$ cat src/rtl/qam_pkg.sv
// qam_pkg: shared types and Gray level constants for the 16-QAM
// symbol scheduler slice.
package qam_pkg;

  localparam int SYM_W   = 4;
  localparam int LEVEL_W = 3;

  localparam logic [LEVEL_W-1:0] L_M3 = 3'b101;
  localparam logic [LEVEL_W-1:0] L_M1 = 3'b111;
  localparam logic [LEVEL_W-1:0] L_P1 = 3'b001;
  localparam logic [LEVEL_W-1:0] L_P3 = 3'b011;

  typedef enum logic [1:0] {
    ST_IDLE,
    ST_LOAD,
    ST_RUN,
    ST_GAP
  } state_e;

  typedef struct packed {
    logic [SYM_W-1:0] data;
    logic             last;
  } sym_t;

endpackage

$ cat src/rtl/qam_symbol_sched_if.sv
// qam_symbol_sched_if: valid/ready symbol stream from the bit framer
// into the QAM symbol scheduler.
interface qam_symbol_sched_if;
  import qam_pkg::*;

  logic             s_valid;
  logic             s_ready;
  logic [SYM_W-1:0] s_data;
  logic             s_last;

  modport master (
    output s_valid,
    output s_data,
    output s_last,
    input  s_ready
  );

  modport slave (
    input  s_valid,
    input  s_data,
    input  s_last,
    output s_ready
  );

endinterface

$ cat src/rtl/qam_gray_map.sv
// qam_gray_map: 2-bit Gray code to signed 3-bit amplitude level
// for one axis of the 16-QAM constellation.
module qam_gray_map
  import qam_pkg::*;
(
  input  logic [1:0]         i_bits,
  output logic [LEVEL_W-1:0] o_level
);

  always_comb begin
    o_level = L_M3;
    unique case (i_bits)
      2'b00: o_level = L_M3;
      2'b01: o_level = L_M1;
      2'b11: o_level = L_P1;
      2'b10: o_level = L_P3;
    endcase
  end

endmodule

$ cat src/rtl/qam_symbol_sched.sv
// qam_symbol_sched: 16-QAM symbol-rate scheduler driving the sin_cos NCO.
// Optional QAM_PREAMBLE_EN inserts an alternating preamble after idle.
module qam_symbol_sched
  import qam_pkg::*;
#(
  parameter int SAMPLES_PER_SYM = 32,
  parameter int CNT_W           = 5,
`ifdef QAM_PREAMBLE_EN
  parameter int PREAMBLE_SYMS   = 4,
`endif
  parameter int UNDERRUN_W      = 8
) (
  input  logic                       Clk,
  input  logic                       reset,
  qam_symbol_sched_if.slave          s,
  output logic                       nco_en,
  output logic                       nco_phase_rst,
  output logic signed [LEVEL_W-1:0]  i_level,
  output logic signed [LEVEL_W-1:0]  q_level,
  output logic                       sym_valid,
  output logic                       sym_start,
  output logic                       frame_done,
  output logic [UNDERRUN_W-1:0]      underrun_cnt
);

  localparam logic [CNT_W-1:0] CNT_END =
    CNT_W'(SAMPLES_PER_SYM - 1);

  state_e                r_state;
  state_e                w_state_n;
  logic [CNT_W-1:0]      r_cnt;
  logic [CNT_W-1:0]      w_cnt_n;
  sym_t                  r_cur;
  sym_t                  w_cur_n;
  sym_t                  r_nxt;
  sym_t                  w_nxt_n;
  logic                  r_nxt_full;
  logic                  w_nxt_full_n;
  logic [UNDERRUN_W-1:0] r_under;
  logic [UNDERRUN_W-1:0] w_under_n;
  logic                  w_fd_n;

  logic                  r_s_ready;
  logic                  r_nco_en;
  logic                  r_phase_rst;
  logic                  r_sym_valid;
  logic                  r_sym_start;
  logic                  r_fd;
  logic [LEVEL_W-1:0]    r_i;
  logic [LEVEL_W-1:0]    r_q;

  logic                  w_hs;
  logic                  w_end;
  sym_t                  w_in;
  logic                  w_run_n;
  logic [LEVEL_W-1:0]    w_i_map;
  logic [LEVEL_W-1:0]    w_q_map;
  logic [LEVEL_W-1:0]    w_i_n;
  logic [LEVEL_W-1:0]    w_q_n;

`ifdef QAM_PREAMBLE_EN
  localparam int PRE_W = $clog2(PREAMBLE_SYMS + 1);

  // r_pre counts preamble symbols still to send, r_pre_neg picks -3/-3
  logic [PRE_W-1:0]      r_pre;
  logic [PRE_W-1:0]      w_pre_n;
  logic                  r_pre_neg;
  logic                  w_pre_neg_n;
  logic                  r_from_idle;
  logic                  w_from_idle_n;
`endif

  assign w_hs  = s.s_valid && !r_nxt_full;
  assign w_end = (r_cnt == CNT_END);
  assign w_in  = '{data: s.s_data, last: s.s_last};

  always_comb begin
    w_state_n    = r_state;
    w_cnt_n      = r_cnt;
    w_cur_n      = r_cur;
    w_nxt_n      = r_nxt;
    w_nxt_full_n = r_nxt_full;
    w_under_n    = r_under;
    w_fd_n       = 1'b0;
`ifdef QAM_PREAMBLE_EN
    w_pre_n       = r_pre;
    w_pre_neg_n   = r_pre_neg;
    w_from_idle_n = r_from_idle;
`endif
    if (w_hs) begin
      w_nxt_n      = w_in;
      w_nxt_full_n = 1'b1;
    end
    unique case (r_state)
      ST_IDLE: begin
        if (w_hs) begin
          w_state_n = ST_LOAD;
`ifdef QAM_PREAMBLE_EN
          w_from_idle_n = 1'b1;
`endif
        end
      end
      ST_GAP: begin
        if (w_hs) begin
          w_state_n = ST_LOAD;
`ifdef QAM_PREAMBLE_EN
          w_from_idle_n = 1'b0;
`endif
        end
      end
      ST_LOAD: begin
        w_cur_n      = r_nxt;
        w_nxt_full_n = 1'b0;
        w_cnt_n      = '0;
        w_state_n    = ST_RUN;
`ifdef QAM_PREAMBLE_EN
        if (r_from_idle) begin
          w_pre_n     = PRE_W'(PREAMBLE_SYMS);
          w_pre_neg_n = 1'b0;
        end
`endif
      end
      ST_RUN: begin
        if (!w_end) begin
          w_cnt_n = r_cnt + 1'b1;
        end else begin
          w_cnt_n = '0;
`ifdef QAM_PREAMBLE_EN
          if (r_pre != '0) begin
            w_pre_n     = r_pre - 1'b1;
            w_pre_neg_n = !r_pre_neg;
          end else
`endif
          if (r_nxt_full) begin
            w_cur_n      = r_nxt;
            w_nxt_full_n = 1'b0;
          end else if (w_hs) begin
            // bypass: symbol arrives on the last sample, no gap
            w_cur_n      = w_in;
            w_nxt_full_n = 1'b0;
          end else if (r_cur.last) begin
            w_fd_n    = 1'b1;
            w_state_n = ST_IDLE;
          end else begin
            if (r_under != '1) begin
              w_under_n = r_under + 1'b1;
            end
            w_state_n = ST_GAP;
          end
        end
      end
    endcase
  end

  qam_gray_map u_map_i (
    .i_bits  (w_cur_n.data[3:2]),
    .o_level (w_i_map)
  );

  qam_gray_map u_map_q (
    .i_bits  (w_cur_n.data[1:0]),
    .o_level (w_q_map)
  );

  assign w_run_n = (w_state_n == ST_RUN);

  always_comb begin
    w_i_n = '0;
    w_q_n = '0;
    if (w_run_n) begin
      w_i_n = w_i_map;
      w_q_n = w_q_map;
`ifdef QAM_PREAMBLE_EN
      if (w_pre_n != '0) begin
        w_i_n = w_pre_neg_n ? L_M3 : L_P3;
        w_q_n = w_pre_neg_n ? L_M3 : L_P3;
      end
`endif
    end
  end

  always_ff @(posedge Clk or negedge reset) begin
    if (!reset) begin
      r_state    <= ST_IDLE;
      r_cnt      <= '0;
      r_cur      <= '0;
      r_nxt      <= '0;
      r_nxt_full <= 1'b0;
      r_under    <= '0;
    end else begin
      r_state    <= w_state_n;
      r_cnt      <= w_cnt_n;
      r_cur      <= w_cur_n;
      r_nxt      <= w_nxt_n;
      r_nxt_full <= w_nxt_full_n;
      r_under    <= w_under_n;
    end
  end

`ifdef QAM_PREAMBLE_EN
  always_ff @(posedge Clk or negedge reset) begin
    if (!reset) begin
      r_pre       <= '0;
      r_pre_neg   <= 1'b0;
      r_from_idle <= 1'b0;
    end else begin
      r_pre       <= w_pre_n;
      r_pre_neg   <= w_pre_neg_n;
      r_from_idle <= w_from_idle_n;
    end
  end
`endif

  // outputs are flops loaded from the next-state decode
  always_ff @(posedge Clk or negedge reset) begin
    if (!reset) begin
      r_s_ready   <= 1'b1;
      r_nco_en    <= 1'b0;
      r_phase_rst <= 1'b0;
      r_sym_valid <= 1'b0;
      r_sym_start <= 1'b0;
      r_fd        <= 1'b0;
      r_i         <= '0;
      r_q         <= '0;
    end else begin
      r_s_ready   <= !w_nxt_full_n;
      r_nco_en    <= w_run_n;
      r_phase_rst <= (w_state_n == ST_LOAD);
      r_sym_valid <= w_run_n;
      r_sym_start <= w_run_n && (w_cnt_n == '0);
      r_fd        <= w_fd_n;
      r_i         <= w_i_n;
      r_q         <= w_q_n;
    end
  end

  assign s.s_ready     = r_s_ready;
  assign nco_en        = r_nco_en;
  assign nco_phase_rst = r_phase_rst;
  assign sym_valid     = r_sym_valid;
  assign sym_start     = r_sym_start;
  assign frame_done    = r_fd;
  assign i_level       = r_i;
  assign q_level       = r_q;
  assign underrun_cnt  = r_under;

endmodule

$ cat src/flat_wrapper.sv
// flat-port wrapper written by rule: the top's interface ports become plain ports
module qam_symbol_sched_flat import qam_pkg::*;
#(
  parameter int SAMPLES_PER_SYM = 32,
  parameter int CNT_W           = 5,

  parameter int UNDERRUN_W      = 8
)
  (Clk, reset, nco_en, nco_phase_rst, i_level, q_level, sym_valid, sym_start, frame_done, underrun_cnt, s_s_valid, s_s_data, s_s_last, s_s_ready);
  qam_symbol_sched_if s_i ();
  input  logic Clk;
  input  logic reset;
  output logic nco_en;
  output logic nco_phase_rst;
  output logic signed [LEVEL_W-1:0] i_level;
  output logic signed [LEVEL_W-1:0] q_level;
  output logic sym_valid;
  output logic sym_start;
  output logic frame_done;
  output logic [UNDERRUN_W-1:0] underrun_cnt;
  input wire logic [$bits(s_i.s_valid)-1:0] s_s_valid;
  input wire logic [$bits(s_i.s_data)-1:0] s_s_data;
  input wire logic [$bits(s_i.s_last)-1:0] s_s_last;
  output wire logic [$bits(s_i.s_ready)-1:0] s_s_ready;
  assign s_i.s_valid = s_s_valid;
  assign s_i.s_data = s_s_data;
  assign s_i.s_last = s_s_last;
  assign s_s_ready = s_i.s_ready;
  qam_symbol_sched #(.SAMPLES_PER_SYM(SAMPLES_PER_SYM), .CNT_W(CNT_W), .UNDERRUN_W(UNDERRUN_W)) u_core (.Clk(Clk), .reset(reset), .s(s_i), .nco_en(nco_en), .nco_phase_rst(nco_phase_rst), .i_level(i_level), .q_level(q_level), .sym_valid(sym_valid), .sym_start(sym_start), .frame_done(frame_done), .underrun_cnt(underrun_cnt));
endmodule
$ cat config.mk
export PLATFORM = asap7
export DESIGN_NAME = qam_symbol_sched_flat
export DESIGN_NICKNAME = d
export VERILOG_FILES = /design/src/rtl/qam_pkg.sv /design/src/rtl/qam_symbol_sched_if.sv /design/src/rtl/qam_gray_map.sv /design/src/rtl/qam_symbol_sched.sv /design/src/flat_wrapper.sv
export SDC_FILE = /design/constraint.sdc
export NUM_CORES = 1
export LEC_CHECK = 0
export BUFFER_PORTS_ARGS = -buffer_cell BUFx2_ASAP7_75t_R
export CORE_ASPECT_RATIO = 0.75
export CORE_MARGIN = 1
export CORE_UTILIZATION = 50
export CORNER = TC
export DETAILED_ROUTE_END_ITERATION = 16
export GPL_TIMING_DRIVEN = 0
export PLACE_DENSITY = 0.81
export SYNTH_ARGS = -nofsm -noshare
export SYNTH_HDL_FRONTEND = slang
export SYNTH_HIERARCHICAL = 1
export SYNTH_MINIMUM_KEEP_SIZE = 0
export SYNTH_SLANG_ARGS = --single-unit
export TNS_END_PERCENT = 100
$ cat constraint.sdc
# times in ps, capacitances in fF
create_clock -name Clk -period 435 [get_ports Clk]
set_input_delay 87 -clock Clk [delete_from_list [all_inputs] [get_ports Clk]]
set_output_delay 87 -clock Clk [all_outputs]
set_load 2 [all_outputs]
**Word-level counts from Yosys, hierarchy flattened**

Index checks and enable logic that the tools add are counted.

- Bits of input ports: 8
- Logic and storage cells: 73
- Flip-flop bits (word level): 37
- Output and inout port bits: 20

- Reductions and logical operators: 12
- Equality and inequality tests: 15
- Multiplexer cells: 26
- Bitwise operators: 3
- Add/subtract/negate cells: 2

Operator list:

| operator | count |
|---|---|
| $pmux W3 S4 | 2 |
| $mux W5 | 4 |
| $pmux W5 S2 | 2 |
| $eq A2 B2 Y1 const B | 7 |
| $mux W2 | 5 |
| $mux W1 | 9 |
| $add A8 B1 Y8 const B | 1 |
| $eq A2 B1 Y1 const B | 4 |
| $ne A8 B8 Y1 const B | 1 |
| $logic_not A2 Y1 | 3 |
| $mux W3 | 2 |
| $pmux W2 S3 | 1 |
| $reduce_and A6 Y1 | 1 |
| $add A5 B1 Y5 const B | 1 |
| $eq A5 B5 Y1 const B | 1 |
| $logic_not A5 Y1 | 1 |
| $ne A3 B1 Y1 const B | 1 |
| $not A1 Y1 | 3 |
| $reduce_and A3 Y1 | 1 |
| $logic_and A1 B1 Y1 | 2 |
| $logic_not A1 Y1 | 2 |
| $ne A2 B1 Y1 const B | 1 |
| $pmux W1 S2 | 1 |
| $reduce_bool A2 Y1 | 1 |
| $reduce_or A2 Y1 | 1 |

**Longest topological paths before layout**

Gate-level depths: netlist (run 1).

- Depth after elaboration: 9
- Gate-level depth with buffers: 9

**By module**

The synthesis (run 1) kept the hierarchy.

By module, submodules not included:

| module | area each (sq um) | cells each | instances |
|---|---|---|---|
| qam_symbol_sched | 26.477 | 176 | 1 |
| qam_gray_map | 0.335 | 4 | 2 |

**Least setup slack after synthesis (run 1)**

Ideal clock, no wire load.

- Path type: reg2reg
- From: reg u_core.r_cnt[2]
- To: reg u_core.r_q[1] (netlist: u_core/q_level[1])
- Cell stages (with the launch flop): 8
- Arrival: 271.9 ps
- Path buffers: 1
- Slack: 141.2 ps
- Period minus slack after synthesis: 293.8 ps
- Cells stage by stage: DFFASRHQNx1 OR3x1 OR5x1 BUFx6f OA21x2 OAI22x1 XOR2x1 AND3x1

RTL lines:

| item | line | text |
|---|---|---|
| start, declared | qam_symbol_sched.sv:31 | `logic [CNT_W-1:0] r_cnt;` |
| start signal, assigned | qam_symbol_sched.sv:192 | `r_cnt <= w_cnt_n;` |
| end signal, assigned | qam_symbol_sched.sv:233 | `r_q <= w_q_n;` |
| end, declared | qam_symbol_sched.sv:50 | `logic [LEVEL_W-1:0] r_q;` |

==> qor.txt, run 1 <==
CELLS AND AREA
---------------------------------------------------------------------------------
Reg area                                                                 14.0 um2
Nets                                                                          261
Post-synthesis to final-layout area growth                                  21.1%
Core occupancy in the finished layout                                       62.4%
Multi-input logic area                                                   10.3 um2
Diodes inserted                                                                 0
Fill cells                                                                    265
Fraction of final layout cells sized beyond drive strength 1                26.8%

FLOORPLAN
---------------------------------------------------------------------------------
Standard-cell rows                                                             23
Core Footprint                                                           52.6 um2
Die Area                                                                 88.1 um2
Die width                                                                 10.5 um
Effective utilization at floorplan                                          51.6%
Die extent in y                                                           8.38 um
Ports                                                                          28

WORST SETUP PATH
---------------------------------------------------------------------------------
Arr. time, crit path                                                       347 ps
Category of the critical setup timing path                           flip-flop to flip-flop
Required time reported for the critical path endpoint                      469 ps
Maximum net fanout on the critical path                                        10
Kind of start point of the critical path                                flip-flop
Capturing element type of the critical path                             flip-flop

GLOBAL ROUTE
---------------------------------------------------------------------------------
Congestion Overflow GR                                                          0
Vias in the first global route                                              1,639
Combined global-route utilization of all metal layers                       6.45%
Pin count of the biggest net entering global routing                           38
First-pass GRT wire length                                                 731 um

PLACEMENT
---------------------------------------------------------------------------------
Half-perimeter wire length after detailed placement                        322 um
Final weighted congestion in routability-driven placement                   0.535
Number of port buffers                                                         26

STA
---------------------------------------------------------------------------------
Worst slew margin relative to its limit                                     51.1%
Final Critical Period                                                      313 ps
Fraction of the cycle the final worst path needs                            71.9%
Setup TNS Final                                                              0 ps
Layout Skew                                                               4.25 ps
Setup repair after global routing missed its margin                            no
Count of final setup violators                                                  0
Number of max-slew violations in the final report                               0
Actual slew at the worst max-slew pin                                      156 ps
Fmax achieved                                                            3200 MHz
Number of endpoints with negative hold slack in the final report                0

LOGIC SYNTHESIS
---------------------------------------------------------------------------------
Cell type with the highest aggregate area in the netlist              DFFASRHQNx1
Top cells by area, synth                                             DFFASRHQNx1 (52%), INVx1 (6.1%), AND3x1 (5.2%), AO21x1 (3.5%), OA21x2 (3.0%)
Synth Instances                                                               184
Number of synthesis warnings                                                   35
Post-synthesis area per instance                                        0.148 um2
Netlist Area Pre-Place                                                   27.1 um2
Count of unique library cells instantiated by Yosys                            34
Share of synthesized area occupied by flip-flops and latches                51.7%
Commonest register cell after synthesis                               DFFASRHQNx1
Count of state elements after synthesis                                        37
Most instantiated library cell after synthesis                              INVx1
Share of the synthesized area in the top cell type                          51.7%
Fraction of synthesis flops using an asynchronous set or reset pin           100%
Top post-synthesis cells by count                                    INVx1 (38), DFFASRHQNx1 (37), AND3x1 (16)

DETAILED ROUTING
---------------------------------------------------------------------------------
Pre-antenna DRT Iters                                                           4
Vias after detailed routing                                                 1,790
Final routed wire length divided by cell count                            1.43 um
Antenna Nets Post-Route                                                         0
DRC viols                                                                       0
Vias per cell                                                                5.97
Iteration-0 DRC count of the detailed router                                   46
Wire length after detailed routing                                         428 um

CLOCK TREE
---------------------------------------------------------------------------------
CTS tree                                                                    built
CTS Root Cell                                                               BUFx2
Number of clock sinks                                                          37
Total setup buffers inserted after CTS                                          0
Total clock buffers created by CTS                                              5
Insertion delay to the later sink of the worst-skew pair                    51 ps
Resize count post-CTS                                                           0
Clock transition at the registers of the reported paths                     31 ps
Maximum root-to-sink buffer count                                               2
Number of buffers inserted by hold repair at cts                                0
Deepest level of the CTS H-tree                                                 2

POWER
---------------------------------------------------------------------------------
Static Leakage                                                            24.1 nW
Pwr per Cell Area                                                    10,500 nW/um2
Peak supply drop                                                        0.00466 V

MIN PATH
---------------------------------------------------------------------------------
Tightest Hold Check Type                                             input pin to flip-flop

FLOW RUN
---------------------------------------------------------------------------------
Count of max-cap constraint violations                                          0

OUTCOME
---------------------------------------------------------------------------------
Outcome                                                              finished clean

## report_power, final
part	switching, W	total [W]	internal [W]
Clock	0.0000312	0.0000678	0.0000366
Sequential	0.0000220	0.000153	0.000131
Combinational	0.0000604	0.000125	0.0000644
Total	0.000114	0.000345	0.000232
## worst max-delay path: stages, from the launching register on
cell,delay [ps]
DFFASRHQNx1,88
NOR2x1,21
AND5x1,49
BUFx6f,26
AOI21x1,20
AO222x2,51
XOR2x1,14
AND3x1,24
## routing by layer
layer	global-route usage, %	routed length (um)	part of all wire, %	up-vias
M5	2.60	21	4.9	0
M1	-	-	-	694
M3	12.6	206	48	96
M2	14.5	163	38	981
M4	2.05	36	8.4	19
M6	0	0	0	0
M7	0	0	0	-
## worst paths after layout
check	startpoint	endpoint	slack, ps	cells past startpoint
min in group asynchronous	reset	u_core/q_level[0]	58	1
hold reg to reg	u_core/r_cur[1]	u_core/r_cur[1]	56	1
setup / recovery	u_core/r_cnt[0]	u_core/i_level[1]	122	7
setup reg to reg	u_core/r_cnt[0]	u_core/i_level[1]	122	7
hold / removal	s_s_data[1]	u_core/r_nxt[2]	55	2
max in group asynchronous	reset	u_core/s.s_ready	302	1
## cell type report
type	instances	area share, %
timing repair buffer	26	5.76
sequential	37	42.7
clock buffer	8	2.79
tie	39	5.19
inverter	41	5.63
multi-input combinational	94	31.2
tap	46	4.08
buffer	9	2.66
## cells by family after synthesis
family | synth area share [%]
AND/OR/NAND/NOR | 19.1
buffers and inverters | 10.0
flip-flops | 51.7
AO/OA/AOI/OAI | 14.3
XOR/XNOR | 4.40
other | 0.483
## registers in the layout, summed over array words and instances (netlist names)
signal and count:
u_core/nco_phase_rst 1, u_core/r_cnt 5, u_core/s.s_ready 1, u_core/r_nxt 5
u_core/frame_done 1, u_core/i_level 3, u_core/r_state 2, u_core/r_cur 5
u_core/sym_start 1, u_core/q_level 3, u_core/r_nxt_full 1, u_core/underrun_cnt 8
u_core/sym_valid 1
## through the flow
step                      power [W]  instance area (um2)  instances  worst slack, ps  hold WS, ps
after floorplan            0.000257                 28.7        220              141         54.9
after global placement     0.000278                 32.0        292              130         57.4
after detailed placement   0.000281                 32.0        292              127         57.4
after CTS                  0.000347                 32.9        300              123         53.1
after global routing       0.000357                 32.9        300              114         50.3
final                      0.000345                 32.9        300              122         54.9
## layout by cell type, fill, tap and decap left out, drive strengths merged
cell type / instances
AND2: 5
AND3: 16
AND4: 1
AND5: 4
AO21: 11
AO221: 1
AO222: 2
AOI21: 3
AOI22: 1
AOI221: 1
BUF: 43
DFFASRHQN: 37
INV: 41
NAND2: 6
NOR2: 7
OA21: 8
OA211: 2
OAI21: 2
OAI22: 3
OR3: 6
OR4: 5
OR5: 3
TIEHI: 39
XNOR2: 5
XOR2: 2
Power figures use the tool's default switching activity.
==> run 2, diff against run 1 <==
Settings changed: ABC_AREA set to 1, PLACE_DENSITY 0.81 to 0.84.
Clock period 435 ps to 286 ps, I/O delays scaled along.
==> qor.txt, run 2 <==
DETAILED ROUTING
---------------------------------------------------------------------------------
Vias per cell                                                                5.66   was 5.97
Wire length after detailed routing                                         444 um   was 428 um
M4 wire len                                                                 47 um   was 36 um
M3 routed WL                                                               209 um   was 206 um
Vias after detailed routing                                                 1,872   was 1,790
Pre-antenna DRT Iters                                                           2   was 4
Iteration-0 DRC count of the detailed router                                   13   was 46
Antenna Nets Post-Route                                                         0   unchanged
DRC viols                                                                       0   unchanged
Final routed wire length divided by cell count                            1.34 um   was 1.43 um
Detailed-routing wirelength on M2                                          173 um   was 163 um

WORST SETUP PATH
---------------------------------------------------------------------------------
Required time reported for the critical path endpoint                      319 ps   was 469 ps
Cell chain of the critical path                                      NOR2x1, NAND3x2, OAI21x1, AND2x4, OAI21x1, XOR2x1, INVx1, AOI211x1   was NOR2x1, AND5x1, BUFx6f, AOI21x1, AO222x2, XOR2x1, AND3x1
Capturing element type of the critical path                             flip-flop   unchanged
Startpoint of the most critical register-to-register path            u_core/r_cnt[1]   was u_core/r_cnt[0]
Endpoint of the worst-slack reg-to-reg timing path                   u_core/q_level[1]   was u_core/i_level[1]
Crit path max-delay cell type                                         DFFASRHQNx1   unchanged
Arr. time, crit path                                                       309 ps   was 347 ps
Category of the critical setup timing path                           flip-flop to flip-flop   unchanged
Cells on worst reg2reg path                                                     8   was 7
Maximum net fanout on the critical path                                         5   was 10
Worst-case register-to-register setup slack                                 10 ps   was 122 ps
Kind of start point of the critical path                                flip-flop   unchanged
Biggest cell delay along the critical path                                  70 ps   was 88 ps
Most frequent CP cell                                                     OAI21x1

PLACEMENT
---------------------------------------------------------------------------------
Number of placed instances, taps included                                     314   was 292
Half-perimeter wire length after detailed placement                        331 um   was 322 um
Total cell area at the placement stage                                   34.5 um2   was 32.0 um2
Dpl ws                                                                   -19.8 ps   was 127 ps
Final weighted congestion in routability-driven placement                   0.520   was 0.535
Number of port buffers                                                         26   unchanged

CLOCK TREE
---------------------------------------------------------------------------------
Number of clock sinks                                                          37   unchanged
Number of buffers inserted by hold repair at cts                                0   unchanged
Maximum root-to-sink buffer count                                               2   unchanged
Total clock buffers created by CTS                                              5   unchanged
Deepest level of the CTS H-tree                                                 2   unchanged
Insertion delay to the later sink of the worst-skew pair                    54 ps   was 51 ps
CTS Root Cell                                                               BUFx2   unchanged
CTS tree                                                                    built   unchanged
Clock transition at the registers of the reported paths                     37 ps   was 31 ps

LOGIC SYNTHESIS
---------------------------------------------------------------------------------
Simple-gate share of the synthesized area                                   20.1%   was 19.1%
Top cells by area, synth                                             DFFASRHQNx1 (47%), INVx1 (6.4%), OAI21x1 (5.1%), NAND2x1 (4.1%), NOR2x1 (3.8%)   was DFFASRHQNx1 (52%), INVx1 (6.1%), AND3x1 (5.2%), AO21x1 (3.5%), OA21x2 (3.0%)
Netlist Area Pre-Place                                                   29.6 um2   was 27.1 um2
Compound-cell area share of the yosys netlist                               18.3%   was 14.3%
Share of the synthesized netlist area taken by xor and xnor gates           4.48%   was 4.40%
Top post-synthesis cells by count                                    INVx1 (43), DFFASRHQNx1 (37), NAND2x1 (14)   was INVx1 (38), DFFASRHQNx1 (37), AND3x1 (16)
Combinational family with the most area after synthesis              simple AND/OR/NAND/NOR gates   unchanged
Fraction of synthesis flops using an asynchronous set or reset pin           100%   unchanged
Count of state elements after synthesis                                        37   unchanged
Count of unique library cells instantiated by Yosys                            28   was 34
Number of synthesis warnings                                                   35   unchanged
Synthesized-area fraction occupied by adder cells                              0%   unchanged
Most instantiated library cell after synthesis                              INVx1   unchanged
Cell type with the highest aggregate area in the netlist              DFFASRHQNx1   unchanged
Share of the synthesized area in the top cell type                          47.4%   was 51.7%
Commonest register cell after synthesis                               DFFASRHQNx1   unchanged
Post-synthesis area per instance                                        0.145 um2   was 0.148 um2
Share of synthesized area occupied by flip-flops and latches                47.4%   was 51.7%
Synth Instances                                                               204   was 184

GLOBAL ROUTE
---------------------------------------------------------------------------------
First-pass GRT wire length                                                 747 um   was 731 um
GRT M2 Usage                                                                14.1%   was 14.5%
M4 usage                                                                    2.36%   was 2.05%
Global-route track usage on M3                                              11.0%   was 12.6%
Most Used Layer, Global Route                                                  M2   unchanged
Vias in the first global route                                              1,703   was 1,639
Congestion Overflow GR                                                          0   unchanged
Pin count of the biggest net entering global routing                           38   unchanged
Combined global-route utilization of all metal layers                       6.07%   was 6.45%

MIN PATH
---------------------------------------------------------------------------------
Tightest Hold Check Type                                             input pin to asynchronous set/reset pin   was input pin to flip-flop

CELLS AND AREA
---------------------------------------------------------------------------------
Fraction of final layout cells sized beyond drive strength 1                27.9%   was 26.8%
Cell area after layout                                                   36.5 um2   was 32.9 um2
Post-synthesis to final-layout area growth                                  23.2%   was 21.1%
Most common cell after layout, fill and taps aside                          INVx1   was TIEHIx1
Flip-flop count of the largest register after layout                            8   unchanged
Final std cells w/o fill                                                      331   was 300
Diodes inserted                                                                 0   unchanged
Nets                                                                          290   was 261
Reg area                                                                 14.0 um2   unchanged
Fill cells                                                                    330   was 265
Multi-input logic area                                                   13.0 um2   was 10.3 um2
Top library cells by usage in the layout, fill and taps aside        INVx1 (43), TIEHIx1 (39), DFFASRHQNx1 (37), BUFx2 (36)   was TIEHIx1 (39), INVx1 (38), DFFASRHQNx1 (37), BUFx2 (35), AND3x1 (16)

STA
---------------------------------------------------------------------------------
Fmax achieved                                                            3620 MHz   was 3200 MHz
Worst hold slack across all endpoints                                     26.5 ps   was 54.9 ps
Count of final setup violators                                                  0   unchanged
Worst setup margin                                                        9.82 ps   was 122 ps
Number of max-slew violations in the final report                               0   unchanged
Fraction of the cycle the final worst path needs                            96.6%   was 71.9%
Number of endpoints with negative hold slack in the final report                0   unchanged
Worst slew margin relative to its limit                                     49.1%   was 51.1%
Layout Skew                                                               6.75 ps   was 4.25 ps
Final Critical Period                                                      276 ps   was 313 ps
Actual slew at the worst max-slew pin                                      163 ps   was 156 ps

POWER
---------------------------------------------------------------------------------
P_sw                                                                   0.000271 W   was 0.000114 W
P_int                                                                  0.000385 W   was 0.000232 W
Static Leakage                                                            24.3 nW   was 24.1 nW
Fraction of power spent switching nets                                      41.3%   was 32.9%
Pwr per Cell Area                                                    18,000 nW/um2   was 10,500 nW/um2
Register share of total power                                               34.1%   was 44.2%
Peak supply drop                                                        0.00487 V   was 0.00466 V
Portion of total power attributed to combinational logic                    50.8%   was 36.2%
Power share of the clock group                                              15.1%   was 19.6%

FLOORPLAN
---------------------------------------------------------------------------------
Die extent in y                                                           8.66 um   was 8.38 um
Die Area                                                                 94.2 um2   was 88.1 um2
Effective utilization at floorplan                                          51.9%   was 51.6%
Die width                                                                 10.9 um   was 10.5 um
Standard-cell rows                                                             24   was 23
Core Footprint                                                           57.0 um2   was 52.6 um2
Ports                                                                          28   unchanged

OUTCOME
---------------------------------------------------------------------------------
Outcome                                                              finished clean   unchanged

FLOW RUN
---------------------------------------------------------------------------------
Count of max-cap constraint violations                                          0   unchanged

## run 2: changes by cell type after synthesis, sizes merged, moves of 6 or more
cell / previous run / this run
AND3: 16 / 8
AOI21: 3 / 9
AOI211: 0 / 6
INV: 41 / 48
NAND2: 6 / 20
NOR2: 7 / 16
OA21: 8 / 1
OAI21: 2 / 13
OR3: 6 / 0
XOR2: 2 / 8
## run 2: cell families (layout without fill, tap and decap cells)
kind of cell,count (synthesis),after routing
xor+xnor,8,8
simple gates,56,56
buf+inv,54,97
compound gates,46,46
flops,37,37
other cells,3,39
## run 2: worst max-delay path, delay by kind of cell (launching register included)
family / cells / cell delay, ps
simple gates: 3 / 89
buf+inv: 1 / 11
xor+xnor: 1 / 26
compound gates: 3 / 57
flops: 1 / 70
## run 2: through the flow
step / total power [W] / utilization, % / TNS, ps
after floorplan: 0.000483 / - / -0.984
after global placement: 0.000526 / 60.5 / -29.0
after detailed placement: 0.000532 / 60.5 / -40.2
after CTS: 0.000645 / 62.9 / -0.602
after global routing: 0.000683 / 63.9 / -0.156
final: 0.000656 / 63.9 / 0
## run 2: metal layers
metal | vias to the layer above | share of wire (%)
M1 | 737 | -
M3 | 98 | 47
M6 | 0 | 0
M5 | 0 | 2.9
M2 | 1020 | 39
M7 | - | 0
M4 | 17 | 11
## run 2: area by class of cell
type                       count  area share [%]
buffer                         6            1.44
clock buffer                   8            2.32
tie                           39            4.68
tap                           48            3.84
sequential                    37            38.5
inverter                      48            6.04
timing repair buffer          35            7.52
multi-input combinational    110            35.7
## run 2: how the worst max path moves through the flow
stage / start / to / slack [ps] / cells past startpoint
2_1_floorplan: u_core/r_state[1] / u_core/q_level[1] / -1 / 8
3_3_place_gp: u_core/r_state[1] / u_core/q_level[1] / -16 / 7
3_5_place_dp: u_core/r_state[1] / u_core/q_level[1] / -20 / 7
4_1_cts: u_core/r_state[0] / u_core/q_level[1] / -0.6 / 8
5_1_grt: u_core/r_cnt[1] / u_core/q_level[1] / -0.2 / 8
6_report: u_core/r_cnt[1] / u_core/q_level[1] / 10 / 8
## run 2: what timing repair did
item                       in CTS  in global routing
setup endpoints to repair       4                  8
setup buffers                   4                  5
gates resized for setup         2                  1
pin swaps                       1                  1
## run 2: power groups by stage
stage	sequential, W	clock [W]	combinational (W)
floorplan	0.000234	0	0.000249
global placement	0.000236	0	0.000290
detailed placement	0.000237	0	0.000295
CTS	0.000226	0.000100	0.000319
global route	0.000227	0.000105	0.000352
finish	0.000224	0.0000989	0.000333
==> run 3, diff against run 2 <==
Settings changed: CORE_MARGIN 1 to 1.5, PLACE_DENSITY 0.84 to 0.81.
Clock period 286 ps to 340 ps, I/O delays scaled along.
==> qor.txt, run 3 (same netlist as run 2, synthesis figures left out) <==
CLOCK TREE
----------------------------------------------------------------------------------
Clock transition at the registers of the reported paths                      38 ps   was 37 ps
Deepest level of the CTS H-tree                                                  2   unchanged
Number of buffers inserted by hold repair at cts                                 0   unchanged
Insertion delay to the later sink of the worst-skew pair                     54 ps   about the same
CTS tree                                                                     built   unchanged
Resize count post-CTS                                                            0   was 2
Total setup buffers inserted after CTS                                           0   was 4
CTS Root Cell                                                                BUFx2   unchanged
Number of clock sinks                                                           37   unchanged
Maximum root-to-sink buffer count                                                2   unchanged
Total clock buffers created by CTS                                               5   unchanged

POWER
----------------------------------------------------------------------------------
Pwr per Cell Area                                                     14,600 nW/um2   was 18,000 nW/um2
Portion of total power attributed to combinational logic                     47.9%   was 50.8%
Fraction of power spent switching nets                                       43.2%   was 41.3%
Power share of the clock group                                               14.3%   was 15.1%
P_int                                                                   0.000292 W   was 0.000385 W
Register share of total power                                                37.8%   was 34.1%
P_sw                                                                    0.000222 W   was 0.000271 W
Peak supply drop                                                         0.00382 V   was 0.00487 V
Static Leakage                                                             22.5 nW   was 24.3 nW

STA
----------------------------------------------------------------------------------
Fraction of the cycle the final worst path needs                             91.7%   was 96.6%
Number of max-slew violations in the final report                                0   unchanged
Count of final setup violators                                                   0   unchanged
Actual slew at the worst max-slew pin                                       159 ps   was 163 ps
Number of endpoints with negative hold slack in the final report                 0   unchanged
Layout Skew                                                                6.35 ps   was 6.75 ps
Worst slew margin relative to its limit                                      50.4%   was 49.1%
Setup repair after global routing missed its margin                             no
Final Critical Period                                                       312 ps   was 276 ps
Fmax achieved                                                             3210 MHz   was 3620 MHz
Setup TNS Final                                                               0 ps   unchanged

CELLS AND AREA
----------------------------------------------------------------------------------
Top library cells by usage in the layout, fill and taps aside         INVx1 (43), TIEHIx1 (39), DFFASRHQNx1 (37), BUFx2 (35), NAND2x1 (14)   was INVx1 (43), TIEHIx1 (39), DFFASRHQNx1 (37), BUFx2 (36)
Post-synthesis to final-layout area growth                                   18.9%   was 23.2%
Fraction of final layout cells sized beyond drive strength 1                 24.5%   was 27.9%
Diodes inserted                                                                  0   unchanged
Most common cell after layout, fill and taps aside                           INVx1   unchanged
Cell area after layout                                                    35.2 um2   was 36.5 um2
Flip-flop count of the largest register after layout                             8   unchanged
Nets                                                                           281   was 290

WORST SETUP PATH
----------------------------------------------------------------------------------
Crit path max-delay cell type                                          DFFASRHQNx1   unchanged
Biggest cell delay along the critical path                                   93 ps   was 70 ps
Maximum net fanout on the critical path                                          8   was 5
Arr. time, crit path                                                        351 ps   was 309 ps
Most frequent CP cell                                                      OAI21x1   unchanged
Kind of start point of the critical path                                 flip-flop   unchanged
Category of the critical setup timing path                            flip-flop to flip-flop   unchanged
Buffer and inverter count on the worst path                                      1   unchanged
Capturing element type of the critical path                              flip-flop   unchanged
Required time reported for the critical path endpoint                       379 ps   was 319 ps
Cell chain of the critical path                                       NAND2x2, OAI21x1, AND2x2, OAI21x1, XOR2x1, INVx1, AOI211x1   was NOR2x1, NAND3x2, OAI21x1, AND2x4, OAI21x1, XOR2x1, INVx1, AOI211x1
Family of cells with the greatest summed delay on the critical path     flip-flops   was simple AND/OR/NAND/NOR gates

FLOORPLAN
----------------------------------------------------------------------------------
Ports                                                                           28   unchanged
Standard-cell rows                                                              24   unchanged
Die Area                                                                   115 um2   was 94.2 um2
Die width                                                                  11.9 um   was 10.9 um
Die extent in y                                                            9.66 um   was 8.66 um
Core Footprint                                                            57.4 um2   was 57.0 um2
Effective utilization at floorplan                                           51.6%   was 51.9%

DETAILED ROUTING
----------------------------------------------------------------------------------
Wire length after detailed routing                                          429 um   was 444 um
Detailed-routing wirelength on M2                                           170 um   was 173 um
DRC viols                                                                        0   unchanged
Vias after detailed routing                                                  1,820   was 1,872
Pre-antenna DRT Iters                                                            2   unchanged
Antenna Nets Post-Route                                                          0   unchanged
M4 wire len                                                                  41 um   was 47 um
Final routed wire length divided by cell count                             1.33 um   was 1.34 um
Iteration-0 DRC count of the detailed router                                    31   was 13
Vias per cell                                                                 5.65   was 5.66
M3 routed WL                                                                201 um   was 209 um

GLOBAL ROUTE
----------------------------------------------------------------------------------
Vias in the first global route                                               1,683   was 1,703
First-pass GRT wire length                                                  740 um   was 747 um
Congestion Overflow GR                                                           0   unchanged
Combined global-route utilization of all metal layers                        5.07%   was 6.07%
Pin count of the biggest net entering global routing                            38   unchanged

MIN PATH
----------------------------------------------------------------------------------
Tightest Hold Check Type                                              input pin to asynchronous set/reset pin   unchanged

FLOW RUN
----------------------------------------------------------------------------------
Count of max-cap constraint violations                                           0   unchanged

PLACEMENT
----------------------------------------------------------------------------------
Half-perimeter wire length after detailed placement                         337 um   was 331 um
Number of port buffers                                                          26   unchanged
Total cell area at the placement stage                                    34.5 um2   about the same
Final weighted congestion in routability-driven placement                    0.519   was 0.520

OUTCOME
----------------------------------------------------------------------------------
Outcome                                                               finished clean   unchanged

-- run 3: cell types whose count changed in the layout (fill, tap and decap cells not counted), sizes merged --
cell  before  now
BUF       49   38
INV       48   50
-- run 3: layer usage --
| layer | GRT usage [%] | vias up | share of wire [%] |
|---|---|---|---|
| M7 | 0 | - | 0 |
| M3 | 9.86 | 88 | 47 |
| M2 | 11.2 | 992 | 40 |
| M6 | 0 | 0 | 0 |
| M1 | - | 721 | - |
| M5 | 1.84 | 0 | 3.7 |
| M4 | 1.91 | 19 | 9.6 |
-- run 3: power groups by stage --
| stage | registers [W] | clock network (W) | logic (W) |
|---|---|---|---|
| finish | 0.000194 | 0.0000736 | 0.000246 |
| global route | 0.000197 | 0.0000777 | 0.000261 |
| CTS | 0.000195 | 0.0000743 | 0.000248 |
| detailed placement | 0.000199 | 0 | 0.000248 |
| global placement | 0.000198 | 0 | 0.000244 |
| floorplan | 0.000196 | 0 | 0.000208 |
-- run 3: final timing paths --
path / startpoint / endpoint / slack (ps) / cells past startpoint
max in group asynchronous: reset / u_core/s.s_ready / 225 / 1
worst min register to register: u_core/r_cur[1] / u_core/r_cur[1] / 55 / 1
min in group Clk: s_s_data[0] / u_core/r_nxt[1] / 47 / 3
worst min-delay path: reset / u_core/nco_phase_rst / 36 / 1
worst max register to register: u_core/r_state[1] / u_core/q_level[1] / 28 / 7
worst max-delay path: u_core/r_state[1] / u_core/q_level[1] / 28 / 7
-- run 3: metrics by stage --
stage | hold WS (ps) | cells | total power [W] | setup WS, ps | util (%)
2_1_floorplan | 41.3 | 240 | 0.000405 | 47.9 | -
3_3_place_gp | 56.9 | 314 | 0.000442 | 29.3 | 60.0
3_5_place_dp | 57.2 | 314 | 0.000446 | 27.4 | 60.0
4_1_cts | 37.8 | 322 | 0.000517 | 27.7 | 61.3
5_1_grt | 37.8 | 322 | 0.000536 | 11.0 | 61.3
6_report | 35.8 | 322 | 0.000514 | 28.1 | 61.3
-- run 3: layout make-up --
| cell class | count | area (um2) |
|---|---|---|
| multi-input cells | 110 | 12.7 |
| clock buffers | 6 | 0.569 |
| well taps | 48 | 1.40 |
| fillers | 316 | 22.2 |
| flip-flops and latches | 37 | 14.0 |
| clock inverters | 2 | 0.146 |
| repair buffers | 26 | 1.90 |
| plain buffers | 6 | 0.525 |
| inverters | 48 | 2.20 |
| tie cells | 39 | 1.71 |
